`src/rtl/i_buf_ds_filter.sv`:
```
// Differential input receiver with per-channel synchroniser, deglitch filter and keeper.
// Optional loss-of-signal detection is built when I_BUF_DS_FILTER_LOS_EN is defined.
module i_buf_ds_filter #(
    parameter int unsigned WIDTH        = 4,
    parameter string       WEAK_KEEPER  = "NONE",
    parameter int unsigned FILTER_DEPTH = 3,
    parameter int unsigned LOS_CYCLES   = 16
) (
    input  logic             CLK,
    input  logic             RST,
    input  logic [WIDTH-1:0] I_P,
    input  logic [WIDTH-1:0] I_N,
    input  logic [WIDTH-1:0] EN,
    output logic [WIDTH-1:0] O,
    output logic [WIDTH-1:0] EDGE,
    output logic [WIDTH-1:0] LOS
);

    localparam bit               KEEP_UP    = (WEAK_KEEPER == "PULLUP");
    localparam bit               KEEP_DN    = (WEAK_KEEPER == "PULLDOWN");
    localparam bit               KEEP_DRIVE = KEEP_UP || KEEP_DN;
    localparam logic [WIDTH-1:0] RST_VAL    = KEEP_UP ? {WIDTH{1'b1}} : {WIDTH{1'b0}};
    localparam logic [3:0]       CNT_LAST   = 4'(FILTER_DEPTH - 1);

    if (WIDTH < 1 || WIDTH > 32) begin : g_bad_width
        $error("WIDTH=%0d illegal: legal values are 1..32", WIDTH);
    end
    if (FILTER_DEPTH < 1 || FILTER_DEPTH > 15) begin : g_bad_depth
        $error("FILTER_DEPTH=%0d illegal: legal values are 1..15", FILTER_DEPTH);
    end
    if (LOS_CYCLES < 2 || LOS_CYCLES > 255) begin : g_bad_los
        $error("LOS_CYCLES=%0d illegal: legal values are 2..255", LOS_CYCLES);
    end
    if (!(WEAK_KEEPER == "NONE" || KEEP_UP || KEEP_DN)) begin : g_bad_keeper
        $error("WEAK_KEEPER illegal: legal values are \"NONE\", \"PULLUP\", \"PULLDOWN\"");
    end

    logic             r_run;
    logic [WIDTH-1:0] r_hold;
    logic [WIDTH-1:0] r_raw_s1, r_raw_s2;
    logic [WIDTH-1:0] r_en_s1, r_en_s2;
    logic [WIDTH-1:0] r_o, r_edge;
    logic [3:0]       r_flt_cnt [WIDTH];
    logic [WIDTH-1:0] w_raw;

    // Invalid (P==N) samples and keeper-less disables fall back to the last resolved value.
    always_comb begin
        w_raw = r_hold;
        for (int i = 0; i < WIDTH; i++) begin
            if (EN[i]) begin
                if (I_P[i] != I_N[i]) w_raw[i] = I_P[i];
            end else if (KEEP_DRIVE) begin
                w_raw[i] = KEEP_UP;
            end
        end
    end

    always_ff @(posedge CLK or negedge RST) begin
        if (!RST) r_run <= 1'b0;
        else      r_run <= 1'b1;
    end

    always_ff @(posedge CLK or negedge RST) begin
        if (!RST) begin
            r_hold   <= RST_VAL;
            r_raw_s1 <= RST_VAL;
            r_raw_s2 <= RST_VAL;
            r_en_s1  <= '0;
            r_en_s2  <= '0;
        end else if (r_run) begin
            r_hold   <= w_raw;
            r_raw_s1 <= w_raw;
            r_raw_s2 <= r_raw_s1;
            r_en_s1  <= EN;
            r_en_s2  <= r_en_s1;
        end
    end

    always_ff @(posedge CLK or negedge RST) begin
        if (!RST) begin
            r_o    <= RST_VAL;
            r_edge <= '0;
            for (int i = 0; i < WIDTH; i++) r_flt_cnt[i] <= '0;
        end else if (r_run) begin
            for (int i = 0; i < WIDTH; i++) begin
                r_edge[i] <= 1'b0;
                if (!r_en_s2[i]) begin
                    r_flt_cnt[i] <= '0;
                    if (KEEP_DRIVE && (r_o[i] != KEEP_UP)) begin
                        r_o[i]    <= KEEP_UP;
                        r_edge[i] <= 1'b1;
                    end
                end else if (r_raw_s2[i] != r_o[i]) begin
                    if (r_flt_cnt[i] == CNT_LAST) begin
                        r_o[i]       <= ~r_o[i];
                        r_edge[i]    <= 1'b1;
                        r_flt_cnt[i] <= '0;
                    end else begin
                        r_flt_cnt[i] <= r_flt_cnt[i] + 4'd1;
                    end
                end else begin
                    r_flt_cnt[i] <= '0;
                end
            end
        end
    end

    assign O    = r_o;
    assign EDGE = r_edge;

`ifdef I_BUF_DS_FILTER_LOS_EN
    localparam logic [7:0] LOS_MAX = 8'(LOS_CYCLES);

    logic [WIDTH-1:0] w_inv;
    logic [WIDTH-1:0] r_inv_s1, r_inv_s2;
    logic [7:0]       r_los_cnt [WIDTH];
    logic [WIDTH-1:0] w_los;

    assign w_inv = EN & ~(I_P ^ I_N);

    always_ff @(posedge CLK or negedge RST) begin
        if (!RST) begin
            r_inv_s1 <= '0;
            r_inv_s2 <= '0;
            for (int i = 0; i < WIDTH; i++) r_los_cnt[i] <= '0;
        end else if (r_run) begin
            r_inv_s1 <= w_inv;
            r_inv_s2 <= r_inv_s1;
            for (int i = 0; i < WIDTH; i++) begin
                if (!r_en_s2[i] || !r_inv_s2[i]) r_los_cnt[i] <= '0;
                else if (r_los_cnt[i] != LOS_MAX) r_los_cnt[i] <= r_los_cnt[i] + 8'd1;
            end
        end
    end

    always_comb begin
        w_los = '0;
        for (int i = 0; i < WIDTH; i++) w_los[i] = (r_los_cnt[i] == LOS_MAX);
    end

    assign LOS = w_los;
`else
    assign LOS = '0;
`endif

endmodule
```
`config.mk`:
```
export PLATFORM = asap7
export DESIGN_NAME = i_buf_ds_filter
export DESIGN_NICKNAME = d
export VERILOG_FILES = /design/src/rtl/i_buf_ds_filter.sv
export SDC_FILE = /design/constraint.sdc
export NUM_CORES = 1
export LEC_CHECK = 0
export ABC_AREA = 1
export ABC_CLOCK_PERIOD_IN_PS = 310
export BUFFER_PORTS_ARGS = -buffer_cell BUFx2_ASAP7_75t_R
export CORE_MARGIN = 2
export CORE_UTILIZATION = 35
export CORNER = TC
export DETAILED_ROUTE_END_ITERATION = 8
export REMOVE_ABC_BUFFERS = 1
export SLEW_MARGIN = 20
export SYNTH_ARGS = -nofsm -noshare
export SYNTH_HDL_FRONTEND = slang
export SYNTH_SLANG_ARGS = --single-unit
export TNS_END_PERCENT = 50
```
`constraint.sdc`:
```
# times in ps, capacitances in fF
create_clock -name CLK -period 310 [get_ports CLK]
set_input_delay 46.5 -clock CLK [delete_from_list [all_inputs] [get_ports CLK]]
set_output_delay 46.5 -clock CLK [all_outputs]
set_load 5 [all_outputs]
```
==> impl_metrics.env, run 1 <==
export IMPL_layout_nets=308
export IMPL_hold_buffers=0
export IMPL_syn_area_sq_um=33.9
export IMPL_rows=35
export IMPL_setup_viol=0
export IMPL_ys_types=28
export IMPL_clock_latency_ps=57
export IMPL_io_buffers=21
export IMPL_crit_required_ps=264
export IMPL_diodes=0
export IMPL_cts_sinks=41
export IMPL_slowest_delay_ps=84
export IMPL_dr_wl_m3_microns=268
export IMPL_drive_gt1_share_pct=22.7
export IMPL_grt_pass1_vias=1992
export IMPL_power_leakage_uw=0.0226
export IMPL_path_max_fanout=3
export IMPL_timing_final_ws_setup_ps=68.6
export IMPL_cp_start_kind="register"
export IMPL_start_util_pct=36.7
export IMPL_setup_tns_ps=0
export IMPL_timing_rr_end="r_flt_cnt[4]"
export IMPL_r2r_cells=5
export IMPL_core_sq_um=92.4
export IMPL_syn_inst=228
export IMPL_vias=2012
export IMPL_fin_crit_ps=241
export IMPL_end_kind="output port"
export IMPL_first_iter_violations=85
export IMPL_cts_tree="built"
export IMPL_postSynthAreaPerCell_sq_um=0.149
export IMPL_r2r_slack_ps=70
export IMPL_grt_pass1_wl_microns=933
export IMPL_worstHoldPathType="input port to register"
export IMPL_yosys_warnings=1
export IMPL_via_per_inst=5.51
export IMPL_cts_clk_slew_worst_paths_ps=43
export IMPL_grt_max_degree=42
export IMPL_finalWirelength_microns=540
export IMPL_reg2reg_from="r_run"
export IMPL_period_share_pct=77.9
export IMPL_clockBufferDepth=2
export IMPL_min_to="r_raw_s1[2]"
export IMPL_rsz0062_at_grt="no"
export IMPL_area_growth_syn_to_layout_pct=16.1
export IMPL_holdWs_ps=8.12
export IMPL_fp_dieW_microns=13.8
export IMPL_postCtsSetupBuffers=0
export IMPL_maxCapViolCount=0
export IMPL_wl_m2_microns=218
export IMPL_wire_per_inst_microns=1.48
export IMPL_hpwl_microns=413
export IMPL_cp_data_arrival_time_ps=195
export IMPL_synthTopCellsByArea="DFFASRHQNx1 46%, NOR2x1 9.3%, NAND3x1 5.7%"
export IMPL_utilization_pct=42.6
export IMPL_synth_top_cell_by_area="DFFASRHQNx1"
export IMPL_final_hold_viol_count=0
export IMPL_slew_headroom_pct=42.4
export IMPL_crit_chain="INVx2 > BUFx2"
export IMPL_ant_nets=0
export IMPL_min_path_cells=3
export IMPL_cts_root_buffer="BUFx2"
export IMPL_max_freq_ghz=4.14
export IMPL_netlist_area_leader_share_pct=45.8
export IMPL_wl_m4_microns=35
export IMPL_io_pins=26
export IMPL_dieArea_sq_um=192
export IMPL_slowest_stage="DFFASRHQNx1"
export IMPL_grt_overflow=0
export IMPL_place_gp_congestion=0.517
export IMPL_cts_inserted_buffers=5
export IMPL_final_max_slew_viol_count=0
export IMPL_power_density_mw_per_mm2=13000
export IMPL_cts_resized_gates=0
export IMPL_outcome="finished, final reports clean"
export IMPL_h_tree_depth=2
export IMPL_top_layer="M5"
export IMPL_clock_skew_ps=6.04
export IMPL_worstMarginPinSlew_ps=184
export IMPL_drcViolationCount=0
export IMPL_min_from="I_N[2]"
export IMPL_ys_seq_elements=41
export IMPL_worstSetupPathType="register to output port"
export IMPL_synth_seq_area_share_pct=45.8
export IMPL_drt_pass1_iterations=2
export IMPL_die_y_microns=13.8
export IMPL_grt_use_total_pct=3.68
export IMPL_dp_worst_setup_slack_ps=74.7
export IMPL_peakVddDrop_mv=3.27
## metal layers
| layer | global-route usage (%) | up-vias |
|---|---|---|
| M7 | 0 | - |
| M6 | 0 | 0 |
| M5 | 1.15 | 0 |
| M4 | 1.78 | 20 |
| M3 | 7.32 | 59 |
| M2 | 7.70 | 1133 |
| M1 | - | 800 |
## per-stage QoR
step / total power, uW / instance area (sq um) / std cells
global route: 535 / 39.4 / 365
CTS: 516 / 39.4 / 365
finish: 511 / 39.4 / 365
global placement: 431 / 38.7 / 357
floorplan: 397 / 34.8 / 263
detailed placement: 432 / 38.7 / 357
## how the worst max path moves through the flow
stage,start,endpoint,slack [ps],depth (start not counted)
3_5_place_dp,r_run,r_flt_cnt[5],75,5
5_1_grt,r_run,r_flt_cnt[5],56,5
4_1_cts,O[1],O[1],66,2
6_report,O[1],O[1],69,2
2_1_floorplan,r_run,r_flt_cnt[3],-99,4
3_3_place_gp,r_run,r_flt_cnt[5],80,5
## cells in the mapped netlist, drive strengths merged
master	n
NOR2	38
OAI22	2
NAND3	12
OA21	10
BUF	9
AO21	8
AOI211	5
DFFASRHQN	41
XOR2	2
OAI21	11
AND2	7
AO22	2
TIEHI	1
INV	34
AOI21	14
NAND2	23
TIELO	1
XNOR2	5
NOR3	1
OR3	2
## power by group
part	switching, uW	internal [uW]	total, uW
registers	47.6	170	218
clock network	55.8	30.2	86.0
logic	124	83.4	207
## logic make-up (layout without fill, tap and decap cells)
family | count (synthesis) | after routing | share of synthesized area [%]
other cells | 2 | 46 | 0.258
xor+xnor | 7 | 7 | 3.31
flops | 41 | 41 | 45.8
buf+inv | 43 | 66 | 7.78
compound gates | 52 | 52 | 17.9
simple gates | 83 | 83 | 24.9
## flip-flops by register name, indices dropped and copies added, names as in the netlist
| name | cells |
|---|---|
| r_flt_cnt | 16 |
| r_en_s1 | 4 |
| r_raw_s2 | 4 |
| EDGE | 4 |
| r_run | 1 |
| r_en_s2 | 4 |
| r_raw_s1 | 4 |
| O | 4 |
## layout make-up
type                            instances  area, sq um
Clock buffer                            6        0.539
Clock inverter                          2        0.160
Fill cell                             495         53.0
Inverter                               34         1.65
Multi-Input combinational cell        142         15.6
Sequential cell                        41         15.5
Tap cell                               70         2.04
Tie cell                               46         2.01
Timing Repair Buffer                   24         1.79
## layout by cell type (no fill, tap or decap), types with 3 or more instances in the layout
master       instances
INVx2                5
NOR2x1              36
AO21x1               8
AND2x2               7
TIEHIx1             42
DFFASRHQNx1         41
AOI21x1             14
NAND3x1             12
XNOR2x2              5
BUFx3                3
INVx1               27
TIELOx1              4
INVx4                3
NAND2x1             21
BUFx2               26
AOI211x1             5
OAI21x1             11
OA21x2              10
## critical path, delay by kind of cell (launching register included)
| family | cells | cell delay, ps |
|---|---|---|
| buf+inv | 2 | 53 |
| flops | 1 | 84 |
(Power assumes the default switching activity.)
==> run 2, diff against run 1 <==
--- a/config.mk
+++ b/config.mk
@@ -5,8 +5,8 @@
 export SDC_FILE = /design/constraint.sdc
 export NUM_CORES = 1
 export LEC_CHECK = 0
-export ABC_AREA = 1
-export ABC_CLOCK_PERIOD_IN_PS = 310
+export ABC_AREA = 0
+export ABC_CLOCK_PERIOD_IN_PS = 200
 export BUFFER_PORTS_ARGS = -buffer_cell BUFx2_ASAP7_75t_R
 export CORE_MARGIN = 2
 export CORE_UTILIZATION = 35
==> constraint.sdc (replaced) <==
# times in ps, capacitances in fF
create_clock -name CLK -period 200 [get_ports CLK]
set_input_delay 30 -clock CLK [delete_from_list [all_inputs] [get_ports CLK]]
set_output_delay 30 -clock CLK [all_outputs]
set_load 5 [all_outputs]
==> impl_metrics.env, run 2 <==
export IMPL_drive_gt1_share_pct=37.8
export IMPL_cts_clk_slew_worst_paths_ps=39
export IMPL_drcViolationCount=0
export IMPL_cts_sinks=41
export IMPL_largest_reg_flops=16
export IMPL_io_pins=26
export IMPL_path_buf_inv=1
export IMPL_setup_viol=19
export IMPL_power_leakage_uw=0.0315
export IMPL_clock_latency_ps=55
export IMPL_slew_headroom_pct=80.3
export IMPL_final_common_cell="TIEHIx1"
export IMPL_ys_types=29
export IMPL_syn_area_sq_um=31.7
export IMPL_slowest_delay_ps=68
export IMPL_crit_required_ps=238
export IMPL_syn_inst=211
export IMPL_hpwl_microns=396
export IMPL_dieArea_sq_um=183
export IMPL_via_per_inst=5.51
export IMPL_post_synth_top_count_cell="DFFASRHQNx1"
export IMPL_ant_nets=0
export IMPL_vias=2136
export IMPL_holdWs_ps=5.56
export IMPL_drt_pass1_iterations=3
export IMPL_cts_root_buffer="BUFx2"
export IMPL_rsz0062_at_grt="yes"
export IMPL_violations="setup timing"
export IMPL_final_hold_viol_count=0
export IMPL_synth_main_ff_cell="DFFASRHQNx1"
export IMPL_wire_per_inst_microns=1.40
export IMPL_end_kind="register"
export IMPL_place_inst=359
export IMPL_max_freq_ghz=4.62
export IMPL_start_util_pct=36.5
export IMPL_postSynthAreaPerCell_sq_um=0.150
export IMPL_io_buffers=21
export IMPL_diodes=0
export IMPL_final_cell_mix="42 x TIEHIx1, 41 x DFFASRHQNx1, 33 x INVx1, 33 x BUFx2, 27 x BUFx3"
export IMPL_final_max_slew_viol_count=0
export IMPL_grt_pass1_wl_microns=918
export IMPL_synth_common_cells="41 x DFFASRHQNx1, 36 x INVx1, 24 x AO21x1"
export IMPL_dp_worst_setup_slack_ps=-10.5
export IMPL_outcome="finished with violations"
export IMPL_crit_chain="BUFx3 > XNOR2x2 > OR3x1 > OA21x2 > NOR2x1"
export IMPL_grt_pass1_vias=2073
export IMPL_synthTopCellsByArea="DFFASRHQNx1 49%, AO21x1 6.6%, INVx1 5.0%"
export IMPL_synth_top_cell_by_area="DFFASRHQNx1"
export IMPL_grt_use_total_pct=3.78
export IMPL_place_gp_congestion=0.549
export IMPL_grt_overflow=0
export IMPL_core_sq_um=86.8
export IMPL_path_max_fanout=3
export IMPL_layout_nets=334
export IMPL_peakVddDrop_mv=5.62
export IMPL_slowest_stage="DFFASRHQNx1"
export IMPL_stdcell_count=388
export IMPL_worstSetupPathType="register to register"
export IMPL_yosys_warnings=1
export IMPL_r2r_slack_ps=-16
export IMPL_cts_inserted_buffers=5
export IMPL_top_register="r_flt_cnt"
export IMPL_first_iter_violations=38
export IMPL_grt_max_degree=28
export IMPL_worstHoldPathType="input port to register"
export IMPL_netlist_area_leader_share_pct=49.0
export IMPL_rows=34
export IMPL_cp_data_arrival_time_ps=254
export IMPL_fin_crit_ps=216
export IMPL_ys_seq_elements=41
export IMPL_die_y_microns=13.5
export IMPL_cp_top_family="flip-flops"
export IMPL_utilization_pct=48.6
export IMPL_synthArstFlopShare_pct=100
export IMPL_power_density_mw_per_mm2=19700
export IMPL_timing_final_ws_setup_ps=-16.4
export IMPL_cts_tree="built"
export IMPL_fp_dieW_microns=13.5
export IMPL_period_share_pct=108
export IMPL_area_growth_syn_to_layout_pct=33.0
export IMPL_cp_start_kind="register"
export IMPL_clock_skew_ps=6.05
export IMPL_worstMarginPinSlew_ps=63.0
export IMPL_clockBufferDepth=2
export IMPL_h_tree_depth=2
export IMPL_maxCapViolCount=0
export IMPL_finalWirelength_microns=545
export IMPL_finalPower_uw=832
export IMPL_synth_seq_area_share_pct=49.0
[run 2: metal layers]
| metal | wire length (microns) | track usage, % | part of all wire [%] | up-vias |
|---|---|---|---|---|
| M1 | - | - | - | 854 |
| M5 | 25 | 1.32 | 4.6 | 0 |
| M2 | 210 | 7.76 | 39 | 1192 |
| M7 | 0 | 0 | 0 | - |
| M4 | 39 | 1.68 | 7.2 | 25 |
| M3 | 270 | 7.69 | 50 | 65 |
| M6 | 0 | 0 | 0 | 0 |
[run 2: cell families after synthesis]
kind of cell / share of synthesized area (%)
compound gates: 18.4
simple gates: 19.4
buf+inv: 8.60
flops: 49.0
xor+xnor: 4.32
other cells: 0.276
[run 2: repair_timing]
item	CTS	global route
gates resized for setup	20	11
setup endpoints to repair	22	37
hold endpoints to repair	18	3
setup buffers	8	0
hold buffers	11	3
pin swaps	14	18
[run 2: worst register-to-register path, stage by stage (launching register included)]
cell and delay [ps]:
DFFASRHQNx1 68, BUFx3 22, XNOR2x2 39, OR3x1 34, OA21x2 27, NOR2x1 10
[run 2: worst paths after layout]
path | start | endpoint | depth (start not counted)
setup reg to reg | O[0] | r_flt_cnt[12] | 5
setup / recovery | O[0] | r_flt_cnt[12] | 5
max in group asynchronous | RST | r_raw_s1[2] | 4
min in group asynchronous | RST | r_raw_s2[1] | 4
hold / removal | EN[2] | r_en_s1[2] | 3
hold reg to reg | r_en_s1[2] | r_en_s1[2] | 2
[run 2: final cells by class]
cell class / count / area [sq um]
clock buffer: 6 / 0.569
fill: 456 / 44.6
sequential: 41 / 15.5
tap: 68 / 1.98
multi-input combinational: 121 / 13.7
timing repair buffer: 68 / 6.53
inverter: 37 / 1.76
clock inverter: 1 / 0.0729
tie: 46 / 2.01
[run 2: power breakdown]
part / switching, uW / internal (uW)
sequential: 46.1 / 262
clock: 79.9 / 48.6
combinational: 186 / 210
[run 2: metrics by stage]
step	area, sq um	setup TNS, ps
floorplan	32.6	-4138
global placement	38.7	-14.9
detailed placement	38.7	-26.5
CTS	41.5	-148
global route	42.2	-338
finish	42.2	-133
==> run 3, diff against run 2 <==
--- a/config.mk
+++ b/config.mk
@@ -8,10 +8,10 @@
 export ABC_AREA = 0
 export ABC_CLOCK_PERIOD_IN_PS = 200
 export BUFFER_PORTS_ARGS = -buffer_cell BUFx2_ASAP7_75t_R
-export CORE_MARGIN = 2
 export CORE_UTILIZATION = 35
 export CORNER = TC
 export DETAILED_ROUTE_END_ITERATION = 8
+export PLACE_DENSITY = 0.59
 export REMOVE_ABC_BUFFERS = 1
 export SLEW_MARGIN = 20
 export SYNTH_ARGS = -nofsm -noshare
==> impl_metrics.env, run 3 (synthesis results as in run 2) <==
export IMPL_setup_tns_ps=-117
export IMPL_grt_use_total_pct=5.09
export IMPL_h_tree_depth=2
export IMPL_cts_tree="built"
export IMPL_critPathCapture="O[3]"
export IMPL_cts_clk_slew_worst_paths_ps=36
export IMPL_max_freq_ghz=4.71
export IMPL_final_max_slew_viol_count=0
export IMPL_place_gp_congestion=0.561
export IMPL_worstMarginPinSlew_ps=78.6
export IMPL_ant_nets=0
export IMPL_grt_pass1_wl_microns=902
export IMPL_grt_overflow=0
export IMPL_fp_dieW_microns=11.5
export IMPL_power_density_mw_per_mm2=19800
export IMPL_cp_start_kind="register"
export IMPL_finalWirelength_microns=520
export IMPL_start_util_pct=36.5
export IMPL_crit_required_ps=235
export IMPL_first_iter_violations=30
export IMPL_cts_root_buffer="BUFx2"
export IMPL_drt_pass1_iterations=2
export IMPL_worstSetupPathType="register to register"
export IMPL_hpwl_microns=383
export IMPL_io_pins=26
export IMPL_cts_sinks=41
export IMPL_dieArea_sq_um=133
export IMPL_cp_startpoint="r_run"
export IMPL_diodes=0
export IMPL_maxCapViolCount=0
export IMPL_r2r_slack_ps=-12
export IMPL_design_area_sq_um=41.8
export IMPL_cts_inserted_buffers=5
export IMPL_min_from="EN[1]"
export IMPL_final_common_cell="TIEHIx1"
export IMPL_timing_rr_end="O[3]"
export IMPL_clock_latency_ps=54
export IMPL_rows=34
export IMPL_worstHoldPathType="input port to register"
export IMPL_period_share_pct=106
export IMPL_clock_skew_ps=5.21
export IMPL_dp_worst_setup_slack_ps=-16.5
export IMPL_fill_cells=478
export IMPL_top_register="r_flt_cnt"
export IMPL_peakVddDrop_mv=7.06
export IMPL_end_kind="register"
export IMPL_placed_area_sq_um=38.8
export IMPL_vias=2173
export IMPL_layout_nets=337
export IMPL_drcViolationCount=0
export IMPL_final_hold_viol_count=0
export IMPL_io_buffers=21
export IMPL_path_max_fanout=7
export IMPL_largest_reg_flops=16
export IMPL_drive_gt1_share_pct=38.1
export IMPL_final_cell_mix="42 x TIEHIx1, 41 x DFFASRHQNx1, 35 x BUFx3"
export IMPL_min_path_cells=3
export IMPL_clockBufferDepth=2
export IMPL_area_growth_syn_to_layout_pct=31.9
export IMPL_wire_per_inst_microns=1.33
export IMPL_fin_crit_ps=212
export IMPL_utilization_pct=48.2
export IMPL_core_sq_um=86.8
export IMPL_violations="setup timing"
export IMPL_setup_viol=21
export IMPL_reg2reg_from="r_run"
export IMPL_slew_headroom_pct=75.4
export IMPL_timing_final_ws_setup_ps=-12.4
export IMPL_cp_data_arrival_time_ps=248
export IMPL_die_y_microns=11.5
export IMPL_grt_max_degree=25
export IMPL_grt_pass1_vias=2066
export IMPL_r2r_cells=5
export IMPL_power_leakage_uw=0.0309
export IMPL_outcome="finished with violations"
export IMPL_rsz0062_at_grt="yes"
export IMPL_via_per_inst=5.56
## run 3: layout make-up
cell class / count / area [sq um] / share of cell area, %
well taps: 68 / 1.98 / 4.74
multi-input cells: 121 / 13.5 / 32.2
flip-flops and latches: 41 / 15.5 / 37.2
repair buffers: 71 / 6.43 / 15.4
inverters: 37 / 1.76 / 4.22
clock buffers: 7 / 0.612 / 1.46
tie cells: 46 / 2.01 / 4.81
## run 3: routing by layer
layer | share of wire [%] | wire, microns | global-route usage (%) | vias up
M1 | - | - | - | 859
M2 | 42 | 218 | 11.9 | 1198
M3 | 48 | 249 | 9.78 | 96
M4 | 6.7 | 35 | 1.70 | 20
M5 | 3.3 | 17 | 1.61 | 0
M6 | 0 | 0 | 0 | 0
M7 | 0 | 0 | 0 | -
## run 3: critical path, cell delays in order (launching register included)
cell and delay [ps]:
DFFASRHQNx1 67, BUFx3 29, INVx8 11, AND2x4 20, AND5x2 43, XNOR2x1 23
## run 3: metrics by stage
step                instances  power, uW  hold slack (ps)
global placement          363        652             46.0
floorplan                 245        546             8.84
detailed placement        363        654             46.1
CTS                       389        829           0.0244
global route              391        862             1.39
finish                    391        827             6.69
## run 3: power by group
group	internal [uW]	leakage (uW)	switching, uW	total [uW]
sequential	262	0.00682	44.3	306
clock	47.2	0.000648	73.5	121
combinational	213	0.0234	187	401
total	522	0.0309	305	827
## run 3: timing repair
action                                  in CTS  in global routing
endpoints found under the hold margin       21                  8
setup buffers                                9                  1
pin swaps                                    7                  7
hold buffers                                10                  1
endpoints found under the setup margin      35                 32
resized for setup                           20                  1
## run 3: worst min path at each step
stage	endpoint	slack (ps)
4_1_cts	r_flt_cnt[8]	0.02
3_5_place_dp	r_raw_s1[0]	46
2_1_floorplan	EDGE[0]	9
5_1_grt	r_en_s1[1]	1
3_3_place_gp	r_raw_s1[0]	46
6_report	r_en_s1[1]	7
